<file path="src/rtl/serial_subtractor_if.sv">
// Handshake and operand/result bundle for the bit-serial subtractor.
// With SERIAL_SUB_ADD_MODE_EN defined the bundle also carries Mode
// (1 = add, 0 = subtract), captured together with A/B.
interface serial_subtractor_if #(
    parameter int WIDTH = 8
);
    logic             start;
    logic [WIDTH-1:0] A;
    logic [WIDTH-1:0] B;
`ifdef SERIAL_SUB_ADD_MODE_EN
    logic             Mode;
`endif
    logic             busy;
    logic             done;
    logic [WIDTH-1:0] Diff;
    logic             Bout;
    logic             Ovf;

    // Requester side: drives the operands and start, observes the result.
    modport master (
        output start,
        output A,
        output B,
`ifdef SERIAL_SUB_ADD_MODE_EN
        output Mode,
`endif
        input  busy,
        input  done,
        input  Diff,
        input  Bout,
        input  Ovf
    );

    // Arithmetic unit side.
    modport slave (
        input  start,
        input  A,
        input  B,
`ifdef SERIAL_SUB_ADD_MODE_EN
        input  Mode,
`endif
        output busy,
        output done,
        output Diff,
        output Bout,
        output Ovf
    );
endinterface

</file>
<file path="src/rtl/serial_subtractor.sv">
// Bit-serial LSB-first two's-complement subtractor: Diff = A - B over WIDTH
// cycles using one full-subtractor cell and a borrow flop.
// Optional macro SERIAL_SUB_ADD_MODE_EN adds a captured Mode bit; Mode=1
// turns the cell into a full adder (Bout becomes carry out).
//
// state  | meaning
// -------+-----------------------------------------------------------
// S_IDLE | waiting for start; result outputs hold the last result
// S_RUN  | one operand bit pair per cycle, WIDTH cycles, busy=1
// S_DONE | single cycle, done=1, Diff/Bout/Ovf freshly valid
module serial_subtractor #(
    parameter int WIDTH = 8
) (
    input  logic                clk,
    input  logic                rst_n,
    serial_subtractor_if.slave  bus
);
    localparam int CW = (WIDTH > 2) ? $clog2(WIDTH) : 1;
    localparam logic [CW-1:0] LAST_CNT = CW'(WIDTH - 1);

    typedef enum logic [1:0] {
        S_IDLE = 2'd0,
        S_RUN  = 2'd1,
        S_DONE = 2'd2
    } state_t;

    state_t           state_q, state_d;
    logic [WIDTH-1:0] a_sh_q, a_sh_d;
    logic [WIDTH-1:0] b_sh_q, b_sh_d;
    logic [WIDTH-1:0] res_sh_q, res_sh_d;
    logic             brw_q, brw_d;
    logic [CW-1:0]    cnt_q, cnt_d;
    logic             a_msb_q, a_msb_d;
    logic             b_msb_q, b_msb_d;
    logic [WIDTH-1:0] diff_q, diff_d;
    logic             bout_q, bout_d;
    logic             ovf_q, ovf_d;
`ifdef SERIAL_SUB_ADD_MODE_EN
    logic             mode_q, mode_d;
`endif

    logic             a0, b0;
    logic             bit_res;
    logic             brw_nxt;
    logic             ovf_nxt;

    // One-bit arithmetic cell plus the overflow rule applied to the final bit.
    always_comb begin
        a0      = a_sh_q[0];
        b0      = b_sh_q[0];
        bit_res = a0 ^ b0 ^ brw_q;
        brw_nxt = (~a0 & b0) | (~(a0 ^ b0) & brw_q);
        ovf_nxt = (a_msb_q != b_msb_q) && (bit_res != a_msb_q);
`ifdef SERIAL_SUB_ADD_MODE_EN
        if (mode_q) begin
            brw_nxt = (a0 & b0) | (brw_q & (a0 ^ b0));
            ovf_nxt = (a_msb_q == b_msb_q) && (bit_res != a_msb_q);
        end
`endif
    end

    // Next-state and datapath update; result registers load only on DONE entry.
    always_comb begin
        state_d  = state_q;
        a_sh_d   = a_sh_q;
        b_sh_d   = b_sh_q;
        res_sh_d = res_sh_q;
        brw_d    = brw_q;
        cnt_d    = cnt_q;
        a_msb_d  = a_msb_q;
        b_msb_d  = b_msb_q;
        diff_d   = diff_q;
        bout_d   = bout_q;
        ovf_d    = ovf_q;
`ifdef SERIAL_SUB_ADD_MODE_EN
        mode_d   = mode_q;
`endif
        case (state_q)
            S_IDLE: begin
                if (bus.start) begin
                    a_sh_d   = bus.A;
                    b_sh_d   = bus.B;
                    a_msb_d  = bus.A[WIDTH-1];
                    b_msb_d  = bus.B[WIDTH-1];
                    res_sh_d = '0;
                    brw_d    = 1'b0;
                    cnt_d    = '0;
`ifdef SERIAL_SUB_ADD_MODE_EN
                    mode_d   = bus.Mode;
`endif
                    state_d  = S_RUN;
                end
            end
            S_RUN: begin
                res_sh_d = {bit_res, res_sh_q[WIDTH-1:1]};
                a_sh_d   = {1'b0, a_sh_q[WIDTH-1:1]};
                b_sh_d   = {1'b0, b_sh_q[WIDTH-1:1]};
                brw_d    = brw_nxt;
                cnt_d    = cnt_q + CW'(1);
                if (cnt_q == LAST_CNT) begin
                    diff_d  = {bit_res, res_sh_q[WIDTH-1:1]};
                    bout_d  = brw_nxt;
                    ovf_d   = ovf_nxt;
                    state_d = S_DONE;
                end
            end
            S_DONE: begin
                state_d = S_IDLE;
            end
            default: begin
                state_d = S_IDLE;
            end
        endcase
    end

    // State and datapath registers, cleared asynchronously.
    always_ff @(posedge clk or negedge rst_n) begin
        if (!rst_n) begin
            state_q  <= S_IDLE;
            a_sh_q   <= '0;
            b_sh_q   <= '0;
            res_sh_q <= '0;
            brw_q    <= 1'b0;
            cnt_q    <= '0;
            a_msb_q  <= 1'b0;
            b_msb_q  <= 1'b0;
            diff_q   <= '0;
            bout_q   <= 1'b0;
            ovf_q    <= 1'b0;
`ifdef SERIAL_SUB_ADD_MODE_EN
            mode_q   <= 1'b0;
`endif
        end else begin
            state_q  <= state_d;
            a_sh_q   <= a_sh_d;
            b_sh_q   <= b_sh_d;
            res_sh_q <= res_sh_d;
            brw_q    <= brw_d;
            cnt_q    <= cnt_d;
            a_msb_q  <= a_msb_d;
            b_msb_q  <= b_msb_d;
            diff_q   <= diff_d;
            bout_q   <= bout_d;
            ovf_q    <= ovf_d;
`ifdef SERIAL_SUB_ADD_MODE_EN
            mode_q   <= mode_d;
`endif
        end
    end

    assign bus.busy = (state_q == S_RUN);
    assign bus.done = (state_q == S_DONE);
    assign bus.Diff = diff_q;
    assign bus.Bout = bout_q;
    assign bus.Ovf  = ovf_q;

endmodule

</file>
<file path="src/flat_wrapper.sv">
// flat-port wrapper written by rule: the top's interface ports become plain ports
module serial_subtractor_flat 
#(
    parameter int WIDTH = 8
)
  (clk, rst_n, bus_start, bus_A, bus_B, bus_busy, bus_done, bus_Diff, bus_Bout, bus_Ovf);
  serial_subtractor_if #(.WIDTH(WIDTH)) bus_i ();
  input  logic clk;
  input  logic rst_n;
  input wire logic [$bits(bus_i.start)-1:0] bus_start;
  input wire logic [$bits(bus_i.A)-1:0] bus_A;
  input wire logic [$bits(bus_i.B)-1:0] bus_B;
  output wire logic [$bits(bus_i.busy)-1:0] bus_busy;
  output wire logic [$bits(bus_i.done)-1:0] bus_done;
  output wire logic [$bits(bus_i.Diff)-1:0] bus_Diff;
  output wire logic [$bits(bus_i.Bout)-1:0] bus_Bout;
  output wire logic [$bits(bus_i.Ovf)-1:0] bus_Ovf;
  assign bus_i.start = bus_start;
  assign bus_i.A = bus_A;
  assign bus_i.B = bus_B;
  assign bus_busy = bus_i.busy;
  assign bus_done = bus_i.done;
  assign bus_Diff = bus_i.Diff;
  assign bus_Bout = bus_i.Bout;
  assign bus_Ovf = bus_i.Ovf;
  serial_subtractor #(.WIDTH(WIDTH)) u_core (.clk(clk), .rst_n(rst_n), .bus(bus_i));
endmodule
</file>
<file path="config.mk">
export PLATFORM = asap7
export DESIGN_NAME = serial_subtractor_flat
export DESIGN_NICKNAME = d
export VERILOG_FILES = /design/src/rtl/serial_subtractor_if.sv /design/src/rtl/serial_subtractor.sv /design/src/flat_wrapper.sv
export SDC_FILE = /design/constraint.sdc
export NUM_CORES = 1
export LEC_CHECK = 0
export BUFFER_PORTS_ARGS = -buffer_cell BUFx2_ASAP7_75t_R
export CAP_MARGIN = 20
export CORE_UTILIZATION = 35
export CORNER = BC
export CTS_CLUSTER_SIZE = 28
export DETAILED_ROUTE_END_ITERATION = 10
export GPL_ROUTABILITY_DRIVEN = 0
export GPL_TIMING_DRIVEN = 0
export PLACE_DENSITY = 0.59
export SLEW_MARGIN = 20
export SYNTH_ARGS = -nofsm -noshare
export SYNTH_HDL_FRONTEND = slang
export SYNTH_SLANG_ARGS = --single-unit
export TNS_END_PERCENT = 20
</file>
<file path="constraint.sdc">
# times in ps, capacitances in fF
create_clock -name clk -period 565 [get_ports clk]
set_input_delay 28.25 -clock clk [delete_from_list [all_inputs] [get_ports clk]]
set_output_delay 28.25 -clock clk [all_outputs]
set_load 1 [all_outputs]
</file>
<file path="asap7_excerpts/config.mk">
# Excerpt of asap7/config.mk
# A value set with ?= is a default, which the design's own settings replace.
export DONT_USE_CELLS          = *x1p*_ASAP7* *xp*_ASAP7*
export DONT_USE_CELLS          += SDF* ICG*
export IO_PLACER_H             ?= M4
export IO_PLACER_V             ?= M5
export PLACE_DENSITY ?= 0.60
export MIN_ROUTING_LAYER       ?= M2
export MIN_CLK_ROUTING_LAYER   ?= M4
export MAX_ROUTING_LAYER       ?= M7
</file>
<file path="asap7_excerpts/tech.lef">
# Excerpt of asap7/lef/asap7_tech_1x_201209.lef
LAYER M2
  TYPE ROUTING ;
  DIRECTION HORIZONTAL ;
  WIDTH 0.018 ;
  PITCH 0.045 0.036 ;
END M2
LAYER M3
  TYPE ROUTING ;
  DIRECTION VERTICAL ;
  PITCH 0.036 ;
  WIDTH 0.018 ;
END M3
LAYER M4
  TYPE ROUTING ;
  DIRECTION HORIZONTAL ;
  PITCH 0.048 ;
  WIDTH 0.024 ;
END M4
LAYER M5
  TYPE ROUTING ;
  DIRECTION VERTICAL ;
  PITCH 0.048 ;
  WIDTH 0.024 ;
END M5
LAYER M6
  TYPE ROUTING ;
  DIRECTION HORIZONTAL ;
  PITCH 0.064 ;
  WIDTH 0.032 ;
END M6
LAYER M7
  TYPE ROUTING ;
  DIRECTION VERTICAL ;
  PITCH 0.064 ;
  WIDTH 0.032 ;
  TYPE ROUTING ;
  DIRECTION VERTICAL ;
END M7
# Excerpt of asap7/lef/asap7sc7p5t_28_R_1x_220121a.lef
SITE asap7sc7p5t
  CLASS CORE ;
  SIZE 0.054 BY 0.270 ;
END asap7sc7p5t
</file>
<file path="asap7_excerpts/setRC.tcl">
# Excerpt of asap7/setRC.tcl
# Resistance in kohm and capacitance in fF, per um of wire. Final timing uses extracted values instead.
set_layer_rc -layer M2 -resistance 4.62311E-02 -capacitance 1.84542E-01
set_layer_rc -layer M3 -resistance 3.63251E-02 -capacitance 1.53955E-01
set_layer_rc -layer M4 -resistance 2.03083E-02 -capacitance 1.89434E-01
set_layer_rc -layer M5 -resistance 1.93005E-02 -capacitance 1.71593E-01
set_layer_rc -layer M6 -resistance 1.18619E-02 -capacitance 1.76146E-01
set_layer_rc -layer M7 -resistance 1.25311E-02 -capacitance 1.47030E-01
set_wire_rc -signal -resistance 3.23151E-02 -capacitance 1.73323E-01
set_wire_rc -clock -resistance 5.13971E-02 -capacitance 1.44549E-01
</file>
<file path="asap7_excerpts/cells.lib">
/* Excerpt of the cell library that the flow read, with its values unchanged. Cells: for some kinds
   of gate, the type with the most total area after synthesis of run 1. Some cells of the worst
   setup path after layout of run 1 are included. Delay tables are given for some arcs of that path,
   cut to the rows and columns near its slews and loads. All files have the units and conditions of
   the first. Everything else is left out. */
/* asap7/lib/NLDM/asap7sc7p5t_AO_RVT_FF_nldm_211120.lib.gz */
library (asap7sc7p5t_AO_RVT_FF_nldm_211120) {
  delay_model : table_lookup;
  capacitive_load_unit (1,ff);
  leakage_power_unit : "1pW";
  time_unit : "1ps";
  voltage_unit : "1V";
  nom_temperature : 0;
  nom_voltage : 0.77;
  operating_conditions (PVT_0P77V_0C) {
    process : 1;
    temperature : 0;
    voltage : 0.77;
  }
  cell (AOI21x1_ASAP7_75t_R) {
    area : 0.11664;
    leakage_power () {
      value : 80.7926;
    }
    pin (Y) {
      direction : output;
      function : "(!A1 * !B) + (!A2 * !B)";
    }
    pin (A1) {
      direction : input;
      capacitance : 1.23979;
    }
    pin (A2) {
      direction : input;
      capacitance : 1.08977;
    }
    pin (B) {
      direction : input;
      capacitance : 1.24162;
    }
  }
}
/* asap7/lib/NLDM/asap7sc7p5t_INVBUF_RVT_FF_nldm_220122.lib.gz */
library (asap7sc7p5t_INVBUF_RVT_FF_nldm_211120) {
  lu_table_template (delay_template_7x7_x1) {
    variable_1 : input_net_transition;
    variable_2 : total_output_net_capacitance;
  }
  cell (BUFx2_ASAP7_75t_R) {
    area : 0.0729;
    pin (Y) {
      direction : output;
      function : "A";
      timing () {
        related_pin : "A";
        timing_sense : positive_unate;
        timing_type : combinational;
        cell_fall (delay_template_7x7_x1) {
          index_1 ("5, 10, 20");
          index_2 ("1.44, 2.88");
          values ( \
            "13.3951, 15.6055", \
            "15.033, 17.2451", \
            "18.1586, 20.3794" \
          );
        }
      }
    }
    pin (A) {
      direction : input;
      capacitance : 0.577042;
    }
  }
  cell (INVx1_ASAP7_75t_R) {
    area : 0.04374;
    leakage_power () {
      value : 32.6162;
    }
    pin (Y) {
      direction : output;
      function : "!A";
    }
    pin (A) {
      direction : input;
      capacitance : 0.683716;
    }
  }
  cell (INVx5_ASAP7_75t_R) {
    area : 0.10206;
    pin (Y) {
      direction : output;
      function : "!A";
      timing () {
        related_pin : "A";
        timing_sense : negative_unate;
        timing_type : combinational;
        cell_fall (delay_template_7x7_x1) {
          index_1 ("10, 20, 40, 80, 160");
          index_2 ("2.88, 5.76, 11.52");
          values ( \
            "5.29277, 7.09776, 9.98421", \
            "6.59726, 9.01964, 12.7441", \
            "8.20061, 11.4463, 16.4159", \
            "10.0308, 14.3484, 21.0467", \
            "11.8806, 17.6703, 26.6137" \
          );
        }
      }
    }
    pin (A) {
      direction : input;
      capacitance : 3.22842;
    }
  }
}
/* asap7/lib/NLDM/asap7sc7p5t_OA_RVT_FF_nldm_211120.lib.gz */
library (asap7sc7p5t_OA_RVT_FF_nldm_211120) {
  cell (OA211x2_ASAP7_75t_R) {
    area : 0.11664;
    leakage_power () {
      value : 109.87;
    }
    pin (Y) {
      direction : output;
      function : "(A1 * B * C) + (A2 * B * C)";
    }
    pin (A1) {
      direction : input;
      capacitance : 0.541166;
    }
    pin (A2) {
      direction : input;
      capacitance : 0.570419;
    }
    pin (B) {
      direction : input;
      capacitance : 0.437017;
    }
    pin (C) {
      direction : input;
      capacitance : 0.447261;
    }
  }
}
/* asap7/lib/NLDM/asap7sc7p5t_SIMPLE_RVT_FF_nldm_211120.lib.gz */
library (asap7sc7p5t_SIMPLE_RVT_FF_nldm_250407) {
  lu_table_template (delay_template_7x7) {
    variable_1 : input_net_transition;
    variable_2 : total_output_net_capacitance;
  }
  cell (NAND2x2_ASAP7_75t_R) {
    area : 0.1458;
    pin (Y) {
      direction : output;
      function : "(!A) + (!B)";
      timing () {
        related_pin : "A";
        timing_sense : negative_unate;
        timing_type : combinational;
        cell_rise (delay_template_7x7) {
          index_1 ("5, 10");
          index_2 ("5.76, 11.52, 23.04");
          values ( \
            "13.6363, 21.3366, 36.6264", \
            "15.3199, 23.0438, 38.3531" \
          );
        }
      }
    }
    pin (A) {
      direction : input;
      capacitance : 2.09909;
    }
    pin (B) {
      direction : input;
      capacitance : 2.22176;
    }
  }
  cell (OR3x1_ASAP7_75t_R) {
    area : 0.08748;
    cell_leakage_power : 72.8067;
    leakage_power () {
      value : 72.8067;
    }
    pin (Y) {
      direction : output;
      function : "(A) + (B) + (C)";
    }
    pin (A) {
      direction : input;
      capacitance : 0.653695;
    }
    pin (B) {
      direction : input;
      capacitance : 0.613187;
    }
    pin (C) {
      direction : input;
      capacitance : 0.646268;
    }
  }
}
/* asap7/lib/NLDM/asap7sc7p5t_SEQ_RVT_FF_nldm_220123.lib */
library (asap7sc7p5t_SEQ_RVT_FF_nldm_220123) {
  lu_table_template (delay_template_7x7) {
    variable_1 : input_net_transition;
    variable_2 : total_output_net_capacitance;
  }
  cell (DFFASRHQNx1_ASAP7_75t_R) {
    area : 0.37908;
    leakage_power () {
      value : 190.671;
    }
    pin (QN) {
      direction : output;
      function : "IQN";
      timing () {
        related_pin : "CLK";
        timing_sense : non_unate;
        timing_type : rising_edge;
        cell_rise (delay_template_7x7) {
          index_1 ("20, 40, 80");
          index_2 ("0.72, 1.44");
          values ( \
            "41.1668, 44.7092", \
            "45.1073, 48.6359", \
            "50.24, 53.786" \
          );
        }
      }
    }
    pin (CLK) {
      direction : input;
      capacitance : 0.503152;
    }
    pin (D) {
      direction : input;
      capacitance : 0.623429;
    }
    pin (RESETN) {
      direction : input;
      capacitance : 0.802909;
    }
    pin (SETN) {
      direction : input;
      capacitance : 1.16446;
    }
    ff (IQN,IQNN) {
      clear : "!SETN";
      clocked_on : "CLK";
      next_state : "!D";
      preset : "!RESETN";
    }
  }
}
</file>
# ---- Use of the excerpt's cells after synthesis of run 1
# cell n area_um2
set synth_cell_usage {}
lappend synth_cell_usage {DFFASRHQNx1 41 15.542}
lappend synth_cell_usage {AOI21x1 15 1.750}
lappend synth_cell_usage {OA211x2 15 1.750}
lappend synth_cell_usage {OR3x1 16 1.400}
lappend synth_cell_usage {INVx1 29 1.268}
lappend synth_cell_usage {BUFx2 4 0.292}
lappend synth_cell_usage {INVx5 2 0.204}
lappend synth_cell_usage {NAND2x2 1 0.146}
lappend synth_cell_usage {{other types (17)} 58 6.401}
lappend synth_cell_usage {total 181 28.752}

# ---- Worst setup path after layout of run 1, arc by arc
# With extracted wires. A load is pins plus wire; the timer also models wire resistance, so a delay can differ from the table's value at that load.
dict set report layout_path_start {
  path_type {reg2out}
  launch_clk_at_ps 38.5
}
# cell pins edge_in_out wire_delay_in_ps input_slew_ps fanout load_fF cell_delay_ps out_arrival_ps
set layout_path_arcs {}
lappend layout_path_arcs {DFFASRHQNx1 {CLK -> QN} {rise -> rise} 0.0 27.5 1 1.35 45.7 84.2}
lappend layout_path_arcs {BUFx6f {A -> Y} {rise -> rise} 0.0 17.6 10 10.47 18.3 102.6}
lappend layout_path_arcs {INVx5 {A -> Y} {rise -> fall} 1.2 15.2 4 4.88 7.3 111.0}
lappend layout_path_arcs {NAND2x2 {A -> Y} {fall -> rise} 0.4 9.4 10 16.21 27.0 138.5}
lappend layout_path_arcs {INVx5 {A -> Y} {rise -> fall} 1.8 57.8 7 5.95 12.8 153.0}
lappend layout_path_arcs {BUFx6f {A -> Y} {fall -> fall} 0.3 17.4 10 7.77 17.7 171.0}
lappend layout_path_arcs {BUFx2 {A -> Y} {fall -> fall} 1.5 11.8 1 1.14 15.1 187.6}
dict set report layout_capture {
  arrival_ps 187.7
  required_time_ps 536.8
  slack_ps 349.0
}

==> impl_metrics.json, run 1 <==
{
  "htreeDepth": 2,
  "drv_slew": 0,
  "synthCells": 181,
  "ir_worst_vdd_mv": 2.80,
  "syn_area_per_cell_sq_um": 0.159,
  "seq_area_frac_synth": 0.541,
  "clock_sinks": 41,
  "cp.arrival_ps": 188,
  "ios": 31,
  "grt_start_max_net_pins": 42,
  "cp_max_fo": 10,
  "route.detailed.drc": 0,
  "dp_hpwl_um": 352,
  "syn2layout_area_growth_pct": 23.0,
  "crit_start": "u_core.state_q[0]",
  "final.setup_skew_ps": 4.00,
  "fp.coreArea_sq_um": 80.4,
  "worstMarginPinSlew_ps": 136,
  "min_from": "bus_A[7]",
  "netlist-cell-type-count": 25,
  "endpoint_kind": "output port",
  "path_cells": "BUFx6f -> INVx5 -> NAND2x2 -> INVx5 -> BUFx6f -> BUFx2",
  "nets": 279,
  "die_height_um": 11.1,
  "vias": 1866,
  "slew_headroom": 0.574,
  "power.density_nw_per_um2": 16000,
  "synth_async_sr_flop_share": 1.00,
  "fmax_ghz": 4.63,
  "cp.required_ps": 537,
  "crit_type": "reg -> out",
  "die_area_sq_um": 122,
  "hold_violations": 0,
  "slowest_stage": "DFFASRHQNx1",
  "m2_length_um": 188,
  "synth-main-ff-cell": "DFFASRHQNx1",
  "cts_tree": "built",
  "rows": 33,
  "post_drt_wl_per_cell_um": 1.46,
  "drt-total-wl_um": 475,
  "start_util": 0.358,
  "fin_crit_sh": 0.382,
  "cts_buffers": 5,
  "viasPerCell": 5.72,
  "timing.rr.start": "u_core.b_sh_q[0]",
  "yosysMostFrequentCell": "DFFASRHQNx1",
  "finalSetupViolCount": 0,
  "post_cts_resized": 0,
  "ys_seq_elements": 41,
  "antenna_cells": 0,
  "fin_crit_ps": 216,
  "finalPower_mw": 0.567,
  "status": "completed",
  "drive_gt1_frac": 0.323,
  "setup_tns_ps": 0,
  "fp.dieW_um": 11.1,
  "rsz0062_at_grt": "false",
  "first_pass_iters": 4,
  "drtIter0Drc": 30,
  "start_kind": "flop",
  "syn_area_sq_um": 28.8,
  "power.leakage_nw": 15.3,
  "ant_nets": 0,
  "grt_pass1_wl_um": 835,
  "clockBufferDepth": 2,
  "synth-warning-count": 1,
  "grt_pass1_vias": 1859,
  "yosys.area.top_type": "DFFASRHQNx1",
  "clk_pin_slew_ps": 28,
  "cts_hold_buf": 0,
  "port_buffers": 30,
  "cts_setup_buffers": 0,
  "groute.usage.overall": 0.0519,
  "cpPeakStageDelay_ps": 46,
  "overflow": 0,
  "root_buffer": "BUFx2",
  "m3WireLength_um": 238,
  "yosysTopAreaCellShare": 0.541,
  "synthTopCellsByCount": "DFFASRHQNx1 (41), INVx1 (29), OR3x1 (16)",
  "clock_latency_ps": 40,
  "drv_cap": 0,
  "wl_m4_um": 38,
  "hp-class": "in -> reg",
  "synth_area_leaders": "DFFASRHQNx1 (54%), AOI21x1 (6.1%), OA211x2 (6.1%), OR3x1 (4.9%), INVx1 (4.4%)"
}
## critical path, delay by kind of cell (launching register included)
family,cells,cell delay [ps]
flip-flops,1,46
AND/OR/NAND/NOR,1,27
buffers and inverters,5,71
## layout make-up
| type | instances | area, sq um |
|---|---|---|
| tap | 66 | 1.92 |
| timing repair buffer | 31 | 2.26 |
| multi-input combinational | 96 | 10.4 |
| sequential | 41 | 15.5 |
| buffer | 10 | 1.11 |
| clock buffer | 7 | 0.612 |
| tie | 41 | 1.79 |
| fill | 449 | 45.0 |
| inverter | 33 | 1.66 |
| clock inverter | 1 | 0.0729 |
## sequential cells by signal (all words and copies together) (netlist names)
signal	flops
u_core.a_msb_q	1
u_core.a_sh_q	8
u_core.b_msb_q	1
u_core.b_sh_q	8
u_core.brw_q	1
u_core.bus.Bout	1
u_core.bus.Diff	8
u_core.bus.Ovf	1
u_core.cnt_q	3
u_core.res_sh_q	7
u_core.state_q	2
## power breakdown
group          internal [mW]  leakage, nW  switching [mW]
combinational          0.143         10.1           0.138
sequential             0.186         4.72          0.0406
clock                 0.0232        0.462          0.0353
total                  0.352         15.3           0.214
## cells by family after synthesis
logic type / Yosys count / share of synthesized area
fa+ha+maj: 1 / 0.00710
flops: 41 / 0.541
simple gates: 35 / 0.113
buf+inv: 43 / 0.0963
compound gates: 60 / 0.242
other cells: 1 / 0.00152
## metal layers
layer / vias to the layer above / part of all wire / GRT usage
M7: - / 0 / 0
M6: 0 / 0 / 0
M5: 0 / 0.021 / 0.0130
M4: 17 / 0.080 / 0.0230
M3: 80 / 0.50 / 0.106
M2: 1053 / 0.40 / 0.112
M1: 716 / - / -
## placed cells by master (no fill, tap or decap), drive strengths merged
cell type	synthesis	routed
BUF	10	48
DFFASRHQN	41	41
TIEHI	1	41
INV	33	34
OR3	16	16
OA211	15	15
AOI21	15	15
NAND2	12	12
OA21	11	11
OAI21	8	8
OAI22	7	7
AND2	3	3
AO21	3	3
OR4	2	2
AO32	1	1
AND3	1	1
OR2	1	1
FA	1	1
## final timing paths
path / endpoint / cells past startpoint / slack, ps
worst min register to register: u_core.res_sh_q[6] / 1 / 35
worst min-delay path: u_core.a_msb_q / 3 / 3
worst max register to register: u_core.bus.Ovf / 5 / 363
worst max-delay path: bus_busy / 6 / 349
max in group asynchronous: u_core.a_sh_q[4] / 1 / 527
min in group asynchronous: u_core.bus.Diff[1] / 1 / 6
## through the flow
step | utilization | hold slack, ps | area, sq um | worst slack [ps] | instances
2_1_floorplan | - | 11.3 | 30.5 | 379 | 221
5_1_grt | 0.440 | 1.03 | 35.4 | 342 | 326
6_report | 0.440 | 2.52 | 35.4 | 349 | 326
3_3_place_gp | 0.431 | 38.1 | 34.6 | 365 | 317
4_1_cts | 0.439 | 1.83 | 35.3 | 349 | 325
3_5_place_dp | 0.431 | 38.7 | 34.6 | 362 | 317
Power figures use the tool's default switching activity.
==> run 2, diff against run 1 <==
PLACE_DENSITY = 0.61   (was 0.59)
clock period = 179 ps   (was 565 ps; I/O delays follow)
==> run 2 against run 1 <==
Compared with the run above: the flow now finishes with violations (hold timing); critical path type is now reg -> reg; worst setup slack worse by 350 ps; largest power group unchanged; sequential share of layout area shrank 3.1 points; first-iteration DRC count decreased by 3.3%; clock power grew to 3.4 times the previous value.
==> impl_metrics.json, run 2 (synthesis results as in run 1) <==
{
  "cp_max_fo": 7,
  "finalSetupViolCount": 0,
  "die_area_sq_um": 122,
  "ios": 31,
  "fp.dieW_um": 11.1,
  "fin_area_sq_um": 38.1,
  "clk_pin_slew_ps": 28,
  "power.density_nw_per_um2": 49900,
  "grt_pass1_vias": 1903,
  "clockBufferDepth": 2,
  "drive_gt1_frac": 0.399,
  "port_buffers": 30,
  "cpPeakStageDelay_ps": 46,
  "syn2layout_area_growth_pct": 32.5,
  "critical_path.top_delay_family": "simple AND/OR/NAND/NOR gates",
  "rows": 33,
  "ir_worst_vdd_mv": 8.82,
  "fp.coreArea_sq_um": 80.4,
  "die_height_um": 11.1,
  "cts_buffers": 5,
  "worstMarginPinSlew_ps": 141,
  "layout_common_cells": "BUFx2 (57), DFFASRHQNx1 (41), TIEHIx1 (41)",
  "hp-class": "in -> async",
  "start_kind": "flop",
  "drtIter0Drc": 29,
  "cp.arrival_ps": 213,
  "final.setup_skew_ps": 3.88,
  "m2_length_um": 189,
  "holdWs_ps": -0.429,
  "groute.usage.overall": 0.0532,
  "root_buffer": "BUFx2",
  "crit_type": "reg -> reg",
  "dp_hpwl_um": 348,
  "fin_crit_ps": 176,
  "final_common_cell": "BUFx2",
  "wl_m4_um": 45,
  "htreeDepth": 2,
  "top_layer": "M5",
  "power.leakage_nw": 17.7,
  "first_pass_iters": 2,
  "rsz0062_at_grt": "true",
  "post_drt_wl_per_cell_um": 1.41,
  "nets": 310,
  "vias": 1986,
  "endpoint_kind": "flop",
  "finalNonFillerCells": 357,
  "route.detailed.drc": 0,
  "clock_latency_ps": 40,
  "dp_cells": 317,
  "hold_violations": 1,
  "start_util": 0.358,
  "path_cells": "BUFx6f -> OR4x1 -> OR2x6 -> INVx8 -> BUFx3 -> OA211x2 -> AOI21x1",
  "slowest_stage": "DFFASRHQNx1",
  "fmax_ghz": 5.67,
  "drv_cap": 0,
  "cts_tree": "built",
  "violations": "hold timing",
  "m3WireLength_um": 250,
  "fin_crit_sh": 0.985,
  "overflow": 0,
  "viasPerCell": 5.56,
  "drt-total-wl_um": 503,
  "cp_num_buf_inv": 3,
  "status": "finished, violations left",
  "grt_start_max_net_pins": 42,
  "cp.required_ps": 215,
  "grt_pass1_wl_um": 840,
  "placed_area_sq_um": 34.6,
  "drv_slew": 0,
  "final_util": 0.474,
  "slew_headroom": 0.561,
  "final.setup.worst_slack_ps": 2.61,
  "clock_sinks": 41,
  "antenna_cells": 0,
  "preCtsSetupSlack_ps": -22.8,
  "ant_nets": 0
}
## run 2: worst paths after layout
| path | startpoint | to | slack [ps] | depth (start not counted) |
|---|---|---|---|---|
| worst min register to register | u_core.res_sh_q[7] | u_core.res_sh_q[6] | 39 | 1 |
| worst max register to register | u_core.state_q[0] | u_core.bus.Ovf | 3 | 7 |
| max in group asynchronous | rst_n | u_core.a_sh_q[7] | 148 | 2 |
| worst max-delay path | u_core.state_q[0] | u_core.bus.Ovf | 3 | 7 |
| min in group clk | bus_start | u_core.a_sh_q[3] | 1 | 3 |
| worst min-delay path | rst_n | u_core.a_sh_q[2] | -0.4 | 2 |
## run 2: final cells by class
cell class / instances / area, sq um
inverters: 33 / 1.72
well taps: 66 / 1.92
tie cells: 41 / 1.79
flip-flops and latches: 41 / 15.5
plain buffers: 10 / 1.28
clock inverters: 2 / 0.146
repair buffers: 62 / 4.69
fillers: 416 / 42.3
multi-input cells: 96 / 10.4
clock buffers: 6 / 0.598
## run 2: report_power, final
group / switching, mW / internal, mW
logic: 0.461 / 0.525
registers: 0.128 / 0.587
clock network: 0.118 / 0.0821
total: 0.707 / 1.19
## run 2: metrics by stage
step / hold slack (ps) / setup TNS [ps] / power [mW]
finish: -0.429 / 0 / 1.90
global route: 0.284 / -11.1 / 1.98
CTS: 0.547 / -3.65 / 1.85
detailed placement: 28.8 / -22.8 / 1.62
global placement: 28.2 / -19.7 / 1.61
floorplan: -7.95 / -6.93 / 1.48
## run 2: timing repair
| action | 4_1_cts | 5_1_grt |
|---|---|---|
| resized for setup | 2 | 7 |
| pin swaps | 3 | 3 |
| cloned | 0 | 1 |
| setup buffers | 2 | 10 |
| hold buffers | 19 | 0 |
| endpoints found under the hold margin | 59 | 0 |
| endpoints found under the setup margin | 9 | 17 |
## run 2: metal layers
layer / up-vias / global-route usage
M3: 83 / 0.108
M2: 1102 / 0.113
M1: 778 / -
M7: - / 0
M5: 0 / 0.0181
M4: 23 / 0.0210
M6: 0 / 0
==> run 3, diff against run 2 <==
==> constraint.sdc (replaced) <==
# times in ps, capacitances in fF
create_clock -name clk -period 179 [get_ports clk]
set_input_delay 8.95 -clock clk [delete_from_list [all_inputs] [get_ports clk]]
set_output_delay 8.95 -clock clk [all_outputs]
set_load 10 [all_outputs]
==> run 3 against run 2 <==
Compared with the run above: the run now ends clean; worst setup slack better by 0.54 ps; non-clock buffer count is 1 lower; first-iteration DRC count up 24%; critical path type unchanged; highest routed layer unchanged.
==> impl_metrics.json, run 3 (synthesis results as in run 1) <==
{
  "status": "completed",
  "port_buffers": 30,
  "viasPerCell": 5.58,
  "antenna_cells": 0,
  "cp.arrival_ps": 203,
  "fmax_ghz": 5.69,
  "final_util": 0.477,
  "final_common_cell": "BUFx2",
  "route.detailed.drc": 0,
  "cp_max_fo": 2,
  "fin_crit_sh": 0.982,
  "clk_pin_slew_ps": 28,
  "rows": 33,
  "cp.required_ps": 206,
  "layout_common_cells": "BUFx2 (53), DFFASRHQNx1 (41), TIEHIx1 (41)",
  "root_buffer": "BUFx2",
  "cpPeakStageDelay_ps": 52,
  "fin_area_sq_um": 38.4,
  "cts_buffers": 5,
  "critical_path.top_delay_family": "flip-flops",
  "holdWs_ps": 0.0763,
  "drv_slew": 0,
  "ios": 31,
  "drtIter0Drc": 36,
  "finalSetupViolCount": 0,
  "start_util": 0.358,
  "finalPower_mw": 2.09,
  "dp_hpwl_um": 348,
  "groute.usage.overall": 0.0537,
  "path_cells": "FAx1 -> OR3x1 -> OA211x2 -> AOI21x1",
  "final.setup_skew_ps": 4.20,
  "grt_pass1_wl_um": 851,
  "placed_area_sq_um": 34.6,
  "power.leakage_nw": 18.2,
  "fillers": 416,
  "cp_num_buf_inv": 0,
  "ant_nets": 0,
  "clockBufferDepth": 2,
  "rsz0062_at_grt": "true",
  "grt_pass1_vias": 1930,
  "ir_worst_vdd_mv": 10.3,
  "power.density_nw_per_um2": 54600,
  "die_height_um": 11.1,
  "cts_tree": "built",
  "preCtsSetupSlack_ps": -22.8,
  "slowest_stage": "DFFASRHQNx1",
  "hold_violations": 0,
  "fin_crit_ps": 176,
  "fp.dieW_um": 11.1,
  "endpoint_kind": "flop",
  "clock_sinks": 41,
  "die_area_sq_um": 122,
  "drv_cap": 0,
  "crit_type": "reg -> reg",
  "final.setup.worst_slack_ps": 3.16,
  "nets": 309,
  "grt_start_max_net_pins": 42,
  "clock_latency_ps": 41,
  "fp.coreArea_sq_um": 80.4,
  "post_drt_wl_per_cell_um": 1.41,
  "vias": 1985,
  "first_pass_iters": 3,
  "drt-total-wl_um": 502,
  "worstMarginPinSlew_ps": 140,
  "syn2layout_area_growth_pct": 33.4,
  "start_kind": "flop",
  "slew_headroom": 0.562,
  "htreeDepth": 2,
  "overflow": 0,
  "hp-class": "in -> async",
  "drive_gt1_frac": 0.397
}
-- run 3: timing repair --
item / in CTS / in global routing
endpoints found under the setup margin: 9 / 23
hold endpoints to repair: 59 / 0
pin swaps: 2 / 3
hold buffers: 19 / 0
setup buffers: 5 / 7
gates cloned: 0 / 0
resized for setup: 10 / 7
-- run 3: path summary, 6_finish.rpt --
path | end | startpoint | slack (ps) | cells past startpoint
worst max register to register | u_core.bus.Ovf | u_core.a_sh_q[0] | 3 | 4
worst max-delay path | u_core.bus.Ovf | u_core.a_sh_q[0] | 3 | 4
min in group clk | u_core.a_sh_q[1] | bus_start | 2 | 3
worst min register to register | u_core.res_sh_q[6] | u_core.res_sh_q[7] | 39 | 1
worst min-delay path | u_core.a_sh_q[2] | rst_n | 0.08 | 2
max in group asynchronous | u_core.bus.Ovf | rst_n | 150 | 2
-- run 3: report_power, final --
group / internal (mW) / switching (mW) / total [mW] / leakage, nW
Clock: 0.0821 / 0.119 / 0.201 / 0.544
Sequential: 0.587 / 0.127 / 0.714 / 4.72
Combinational: 0.550 / 0.628 / 1.18 / 12.9
Total: 1.22 / 0.873 / 2.09 / 18.2
-- run 3: final cells by class --
cell class | instances | area, sq um | share of cell area
inverter | 33 | 1.72 | 0.0448
sequential | 41 | 15.5 | 0.405
tie | 41 | 1.79 | 0.0468
clock inverter | 2 | 0.146 | 0.00380
buffer | 10 | 1.36 | 0.0353
timing repair buffer | 61 | 4.88 | 0.127
clock buffer | 6 | 0.598 | 0.0156
multi-input combinational | 96 | 10.4 | 0.271
tap | 66 | 1.92 | 0.0502
-- run 3: metal layers --
layer  share of wire  global-route usage  wire length (um)
M2              0.38               0.113               192
M6                 0                   0                 0
M5             0.036              0.0181                18
M4             0.078              0.0217                39
M3              0.50               0.110               252
M7                 0                   0                 0
-- run 3: stage by stage --
| step | instances | setup TNS [ps] |
|---|---|---|
| after floorplan | 221 | -6.93 |
| after global placement | 317 | -19.7 |
| after detailed placement | 317 | -22.8 |
| after CTS | 349 | -0.217 |
| after global routing | 356 | -6.39 |
| final | 356 | 0 |
-- run 3: worst register-to-register path, stage delays in order (launching register included) --
cell,delay [ps]
DFFASRHQNx1,52
FAx1,50
OR3x1,24
OA211x2,26
AOI21x1,10
